===== src/rtl/uart_rx_sequencer.sv =====
// Purpose: UART receive sequencer: arms the start detector, samples mid-bit, assembles LSB-first bytes.
// Latency: byte visible one clk after the stop-bit sample edge, (DATA_BITS+1)*CLKS_PER_BIT edges after start.
// Backpressure: one-entry buffer held until rx_ready; a byte completing into a full buffer is dropped with overrun.
module uart_rx_sequencer #(
  parameter int CLKS_PER_BIT = 16,
  parameter int DATA_BITS    = 8
) (
  input  logic                 clk,
  input  logic                 rst,
  input  logic                 data,
  input  logic                 start_bit_detected,
  output logic                 detector_rst,
  output logic [DATA_BITS-1:0] rx_data,
  output logic                 rx_valid,
  input  logic                 rx_ready,
  output logic                 framing_error,
  output logic                 overrun,
  output logic                 busy
);

  localparam int CNT_W = $clog2(CLKS_PER_BIT);
  localparam int IDX_W = $clog2(DATA_BITS + 1);
  localparam logic [CNT_W-1:0] CNT_MAX  = CNT_W'(CLKS_PER_BIT - 1);
  localparam logic [IDX_W-1:0] IDX_LAST = IDX_W'(DATA_BITS - 1);

  typedef enum logic [1:0] {
    IDLE      = 2'd0,
    DATA      = 2'd1,
    STOP      = 2'd2,
    WAIT_IDLE = 2'd3
  } state_t;

  state_t               state, state_n;
  logic [CNT_W-1:0]     cnt, cnt_n;
  logic [IDX_W-1:0]     idx, idx_n;
  logic [DATA_BITS-1:0] shreg, shreg_n;
  logic                 frame_done;
  logic                 frame_err;

  assign busy = (state != IDLE);

  // Next-state logic: bit timing, LSB-first shifting and stop-bit verdict.
  always_comb begin
    state_n    = state;
    cnt_n      = cnt;
    idx_n      = idx;
    shreg_n    = shreg;
    frame_done = 1'b0;
    frame_err  = 1'b0;
    case (state)
      IDLE: begin
        if (start_bit_detected) begin
          state_n = DATA;
          cnt_n   = CNT_MAX;
          idx_n   = '0;
        end
      end
      DATA: begin
        if (cnt == '0) begin
          // New bits enter at the top so the first bit ends up in bit 0.
          shreg_n = {data, shreg[DATA_BITS-1:1]};
          cnt_n   = CNT_MAX;
          idx_n   = idx + 1'b1;
          if (idx == IDX_LAST) begin
            state_n = STOP;
          end
        end else begin
          cnt_n = cnt - 1'b1;
        end
      end
      STOP: begin
        if (cnt == '0) begin
          if (data) begin
            frame_done = 1'b1;
            state_n    = IDLE;
          end else begin
            frame_err = 1'b1;
            state_n   = WAIT_IDLE;
          end
        end else begin
          cnt_n = cnt - 1'b1;
        end
      end
      WAIT_IDLE: begin
        // Hold off re-arming the detector until the break ends.
        if (data) begin
          state_n = IDLE;
        end
      end
      default: state_n = IDLE;
    endcase
  end

  // State register; detector reset follows the upcoming state so it re-arms at the stop edge.
  always_ff @(posedge clk) begin
    if (!rst) begin
      state        <= IDLE;
      cnt          <= '0;
      idx          <= '0;
      shreg        <= '0;
      detector_rst <= 1'b1;
    end else begin
      state        <= state_n;
      cnt          <= cnt_n;
      idx          <= idx_n;
      shreg        <= shreg_n;
      detector_rst <= (state_n != IDLE);
    end
  end

  // One-entry output buffer with overrun and framing-error pulses.
  always_ff @(posedge clk) begin
    if (!rst) begin
      rx_valid      <= 1'b0;
      rx_data       <= '0;
      framing_error <= 1'b0;
      overrun       <= 1'b0;
    end else begin
      framing_error <= frame_err;
      overrun       <= 1'b0;
      if (frame_done) begin
        if (!rx_valid || rx_ready) begin
          rx_data  <= shreg;
          rx_valid <= 1'b1;
        end else begin
          overrun <= 1'b1;
        end
      end else if (rx_valid && rx_ready) begin
        rx_valid <= 1'b0;
      end
    end
  end

endmodule


===== config.mk =====
export PLATFORM = ihp-sg13g2
export DESIGN_NAME = uart_rx_sequencer
export DESIGN_NICKNAME = d
export VERILOG_FILES = /design/src/rtl/uart_rx_sequencer.sv
export SDC_FILE = /design/constraint.sdc
export NUM_CORES = 1
export LEC_CHECK = 0
export BUFFER_PORTS_ARGS = -buffer_cell sg13g2_buf_2
export CAP_MARGIN = 10
export CORE_UTILIZATION = 61
export DETAILED_ROUTE_END_ITERATION = 10
export GPL_ROUTABILITY_DRIVEN = 0
export PLACE_DENSITY = 0.92
export REMOVE_ABC_BUFFERS = 1
export SETUP_SLACK_MARGIN = 0.4
export SLEW_MARGIN = 20
export SYNTH_ARGS = -nofsm -noshare
export SYNTH_HDL_FRONTEND = slang
export SYNTH_SLANG_ARGS = --single-unit

===== constraint.sdc =====
create_clock -name clk -period 2.45 [get_ports clk]
set_input_delay 0.1225 -clock clk [delete_from_list [all_inputs] [get_ports clk]]
set_output_delay 0.1225 -clock clk [all_outputs]
set_load 0.03 [all_outputs]

==> results.json, run 1 <==
{
  "status": "finished clean",
  "peakVddDrop_mv": 2.664,
  "die_w_um": 100.9,
  "path_class": "reg2reg",
  "fillers": 184,
  "cts_buffer_depth": 2,
  "grt_first_pass_wirelength_um": 7646,
  "syn_inst": 158,
  "port_buffers": 17,
  "wl_metal3_um": 1642,
  "worstMarginPinSlew_ns": 0.2573,
  "ys_seq_area_share_pct": 55.52,
  "start_util_pct": 63.11,
  "drv_fanout": 0,
  "dr_total_vias": 1261,
  "areaGrowthSynthToFinish_pct": 17.48,
  "worstPathArrival_ns": 1.43,
  "p_per_area_nw_per_um2": 295.1,
  "metal2_length_um": 2531,
  "leakage_uw": 0.08359,
  "reg2reg_slack_ns": 1.12,
  "syn_area_per_cell_um2": 16.75,
  "avgViaCountPerCell": 5.784,
  "cts-resized-gates": 0,
  "r2r_cells": 5,
  "critPathLaunchType": "flop",
  "fin_skew_ns": 0.009393,
  "hold_viol": 0,
  "htree_levels": 3,
  "cp.required_ns": 2.55,
  "grt_pass1_vias": 1270,
  "r2r-end": "rx_data[2]",
  "setup-tns-final_ns": 0,
  "postCtsSetupBuffers": 0,
  "n_tap_cell": 0,
  "yosys.area_share.simple_pct": 28.24,
  "cts_made_buffers": 9,
  "maxCapViolations": 0,
  "wl_per_cell_um": 20.53,
  "setup_ws_ns": 1.117,
  "dieHeight_um": 100.9,
  "ys_types": 27,
  "dr.max_layer_used": "Metal4",
  "final_cell_mix": "dfrbpq_1 (30), tiehi (30), buf_2 (26)",
  "rsz0062_at_grt": "no",
  "drive_gt1_share_pct": 12.84,
  "die-area_um2": 10180,
  "first_pass_iters": 4,
  "wl_metal4_um": 302,
  "final_net_count": 223,
  "finalWirelength_um": 4476,
  "synth-compound-area-share_pct": 10.35,
  "slew_violations": 0,
  "finalCritPeriodShare_pct": 54.41,
  "cts_tree": "done",
  "yosys_warnings": 1,
  "grt_max_degree": 9,
  "netlist_area_um2": 2647,
  "overflow": 0,
  "max_clock_freq_mhz": 750.1,
  "cts.clk_slew.worst_paths_ns": 0.05,
  "pre_cts_ws_ns": 1.176,
  "drtIter0Drc": 80,
  "drtAntennaViolNets": 0,
  "core-area_um2": 4195,
  "synth_comb_area_leader": "simple AND/OR/NAND/NOR gates",
  "antenna_found_initial": 0,
  "antenna_cells": 0,
  "relSlewSlack_pct": 89.74,
  "crit_buf_inv": 2,
  "min_to": "framing_error",
  "crit_chain": "nor4_2 -> nand4_1 -> buf_1 -> buf_1 -> o21ai_1",
  "cp_max_fo": 8,
  "root_buffer": "buf_2",
  "post-route-min-period_ns": 1.333,
  "synthMuxAreaShare_pct": 1.371,
  "track_usage_pct": 6.917,
  "post-dp-hpwl_um": 3343,
  "min_path_cells": 2,
  "end_kind": "flop",
  "slowest_stage": "nor4_2",
  "max_stage_delay_ns": 0.27,
  "drc": 0,
  "setup_violations": 0,
  "synthXorXnorAreaFrac_pct": 0.5483,
  "hold_class": "in2reg",
  "cts_hold_buffers": 0,
  "cts.sinks": 30,
  "reg2reg_from": "cnt[2]",
  "path_delay_family": "simple AND/OR/NAND/NOR gates",
  "holdCritStartpoint": "data",
  "io_pins": 18,
  "cp_common_cell": "buf_1",
  "rows": 17,
  "synth-seq-cells": 30,
  "clk_latency_ns": 0.24
}
how the worst max path moves through the flow:
stage | endpoint | start | cells after the start
2_1_floorplan | rx_data[0] | cnt[2] | 4
3_3_place_gp | rx_data[5] | cnt[2] | 6
3_5_place_dp | rx_data[7] | cnt[2] | 5
4_1_cts | rx_data[2] | cnt[2] | 5
5_1_grt | rx_data[2] | cnt[2] | 5
6_report | rx_data[2] | cnt[2] | 5
report_power, final:
| part | internal, uW | switching (uW) |
|---|---|---|
| registers | 670 | 8.89 |
| clock network | 74.0 | 104 |
| logic | 21.1 | 39.2 |
state kept, by name, summed over array words and instances (netlist names):
register and cells:
idx 4, detector_rst 1, state 2, rx_data 8, rx_valid 1, framing_error 1
shreg 8, overrun 1, cnt 4
layout make-up:
type	count	area, um^2	area share, %
repair buffers	29	241.3	7.760
tie cells	30	217.7	7.001
flip-flops and latches	30	1470	47.26
clock inverters	2	10.89	0.3501
multi-input cells	115	1072	34.48
clock buffers	9	81.65	2.625
inverters	3	16.33	0.5251
metal layers:
layer   up-vias  track usage, %
Metal1      667               -
Metal3       53           8.819
Metal4        0          0.7133
Metal2      541           19.83
Metal5        -               0
cells by family after synthesis:
group,after synthesis
AOI/OAI and AO/OA,28
xor gates and xnor gates,1
buffers and inverters,12
DFF,30
muxes,2
other,1
and+or+nand+nor,84
cell usage after synthesis (all sizes together):
| cell | instances | area (um^2) |
|---|---|---|
| dfrbpq | 30 | 1470 |
| nand2 | 24 | 177.8 |
| nand3 | 20 | 181.4 |
| a21oi | 13 | 117.9 |
| o21ai | 10 | 90.72 |
| buf | 9 | 81.65 |
| nor2 | 9 | 65.32 |
| nor2b | 6 | 54.43 |
| nor3 | 6 | 54.43 |
| nand4 | 4 | 43.55 |
| a221oi | 3 | 43.55 |
| and3 | 3 | 38.10 |
| inv | 3 | 16.33 |
| nand2b | 3 | 27.22 |
| or2 | 3 | 27.22 |
| a22oi | 2 | 21.70 |
| and2 | 2 | 18.14 |
| mux2 | 2 | 36.29 |
| nor4 | 2 | 32.66 |
| and4 | 1 | 14.52 |
| or3 | 1 | 12.70 |
| tiehi | 1 | 7.258 |
| xor2 | 1 | 14.52 |
stage by stage:
step           total power [uW]  cells  util [%]  area [um^2]  hold slack, ns
4_1_cts                   920.2    218     74.13         3110         0.04759
3_5_place_dp              746.5    207     71.93         3017          0.2809
3_3_place_gp              742.9    207     71.93         3017          0.2761
6_report                  917.7    218     74.13         3110         0.05636
2_1_floorplan             724.5    178         -         2776          0.1812
5_1_grt                   952.5    218     74.13         3110         0.03064
Note: power is estimated with default switching activity, not from simulation.
==> run 2, diff against run 1 <==
--- a/config.mk
+++ b/config.mk
@@ -7,10 +7,10 @@
 export LEC_CHECK = 0
 export BUFFER_PORTS_ARGS = -buffer_cell sg13g2_buf_2
 export CAP_MARGIN = 10
-export CORE_UTILIZATION = 61
+export CORE_UTILIZATION = 51
 export DETAILED_ROUTE_END_ITERATION = 10
 export GPL_ROUTABILITY_DRIVEN = 0
-export PLACE_DENSITY = 0.92
+export PLACE_DENSITY = 0.82
 export REMOVE_ABC_BUFFERS = 1
 export SETUP_SLACK_MARGIN = 0.4
 export SLEW_MARGIN = 20
==> constraint.sdc (replaced) <==
create_clock -name clk -period 1.2 [get_ports clk]
set_input_delay 0.06 -clock clk [delete_from_list [all_inputs] [get_ports clk]]
set_output_delay 0.06 -clock clk [all_outputs]
set_load 0.03 [all_outputs]
==> run 2 against run 1 <==
  * Design area increased by 12%
  * Global-route usage decreased by 0.20 points
  * Utilization decreased by 2.7 points
  * Combinational power increased to 3.2 times the previous value
  * Via count increased by 6.7%
  * Largest cell class unchanged
  * First-iteration DRC count increased by 79%
==> results.json, run 2 (synthesis gave the netlist of run 1 again) <==
{
  "die-area_um2": 11460,
  "stdcell_count": 238,
  "reg_top3": "rx_data x8, shreg x8",
  "finalWirelength_um": 4966,
  "drtIter0Drc": 143,
  "n_tap_cell": 0,
  "reg2reg_slack_ns": 0.20,
  "register_area_um2": 1479,
  "leakage_uw": 0.1063,
  "clk_latency_ns": 0.21,
  "slew_violations": 0,
  "worstMarginPinSlew_ns": 0.2078,
  "start_util_pct": 54.40,
  "wl_metal3_um": 2070,
  "drc": 0,
  "antenna_cells": 0,
  "cts_buffer_depth": 2,
  "grt_pass1_vias": 1324,
  "r2r-end": "idx[3]",
  "final_cell_mix": "tiehi (30), dfrbpq_1 (25), buf_2 (23)",
  "grt_max_degree": 9,
  "port_buffers": 17,
  "rows": 18,
  "min_to": "framing_error",
  "place_inst": 211,
  "cts_made_buffers": 9,
  "p_per_area_nw_per_um2": 602.7,
  "maxCapViolations": 0,
  "setup_violations": 0,
  "metal2_length_um": 2688,
  "path_class": "reg2reg",
  "cts_hold_buffers": 0,
  "post-dp-hpwl_um": 3464,
  "max_clock_freq_mhz": 1005,
  "overflow": 0,
  "fillers": 227,
  "holdCritStartpoint": "data",
  "finalCritPeriodShare_pct": 82.95,
  "min_path_cells": 2,
  "hold_class": "in2reg",
  "cts.clk_slew.worst_paths_ns": 0.04,
  "final_core_util_pct": 71.40,
  "r2r_cells": 6,
  "cp.required_ns": 1.29,
  "areaGrowthSynthToFinish_pct": 31.25,
  "grt_first_pass_wirelength_um": 8272,
  "avgViaCountPerCell": 5.655,
  "cts_tree": "done",
  "hold-worst-slack_ns": 0.03677,
  "antenna_found_initial": 0,
  "cp_max_fo": 8,
  "io_pins": 18,
  "root_buffer": "buf_4",
  "stdcell_area_um2": 3475,
  "layout.cells.most_common": "tiehi",
  "htree_levels": 3,
  "first_pass_iters": 4,
  "multi_input_area_um2": 1150,
  "track_usage_pct": 6.714,
  "rsz0062_at_grt": "yes",
  "drive_gt1_share_pct": 25.63,
  "worstPathArrival_ns": 1.09,
  "relSlewSlack_pct": 91.71,
  "fin_skew_ns": 0.003888,
  "core-area_um2": 4866,
  "hold_viol": 0,
  "critPathLaunchType": "flop",
  "wl_per_cell_um": 20.87,
  "drtAntennaViolNets": 0,
  "end_kind": "flop",
  "die_w_um": 107.0,
  "post-route-min-period_ns": 0.9954,
  "dpl_cell_area_um2": 3057,
  "dr_total_vias": 1346,
  "setup-tns-final_ns": 0,
  "drv_fanout": 0,
  "crit_start": "state[1]",
  "dieHeight_um": 107.0,
  "cts.sinks": 30,
  "final_net_count": 243,
  "peakVddDrop_mv": 3.974,
  "wl_metal4_um": 208,
  "status": "finished clean",
  "reg2reg_from": "state[1]"
}
run 2: cell types whose count changed in the layout (fill, tap and decap cells not counted), sizes merged:
cell	delta
buf	+20
run 2: metrics by stage:
stage / setup WS [ns] / total power (uW)
after global routing: 0.1110 / 2170
after detailed placement: 0.02697 / 1531
after CTS: 0.2139 / 2091
after global placement: 0.06751 / 1526
after floorplan: -0.3995 / 1479
final: 0.2046 / 2094
run 2: critical path: stages (launching register included):
cell and delay [ns]:
dfrbpq_1 0.24, nor2b_2 0.08, buf_2 0.11, buf_1 0.10, and4_2 0.22, a221oi_1 0.05
nor2_1 0.07
run 2: power by group:
group	internal, uW	switching (uW)
Sequential	1380	13.5
Combinational	84.1	106
Clock	278	235
run 2: what timing repair did:
action,CTS,global route
gates resized for setup,25,9
endpoints found under the setup margin,31,31
pin swaps,28,8
setup buffers,16,0
run 2: how the worst max path moves through the flow:
stage                             to  slack [ns]  cells past startpoint
after floorplan           rx_data[0]       -0.40                      4
final                         idx[3]        0.20                      6
after CTS                 rx_data[3]        0.21                      4
after global routing      rx_data[3]        0.11                      4
after detailed placement  rx_data[3]        0.03                      5
after global placement        idx[2]        0.07                      5
run 2: area by class of cell:
class                   count  area share (%)
clock buffers               9           3.760
clock inverters             2          0.3133
inverters                   3          0.4700
multi-input cells         115           33.11
flip-flops and latches     30           42.56
tie cells                  30           6.266
repair buffers             49           13.52
run 2: per-layer routing:
layer   track usage, %  share of wire (%)  vias up
Metal1               -                  -      706
Metal2           17.94                 54      589
Metal3           9.906                 42       51
Metal4               0                4.2        0
Metal5               0                  0        -
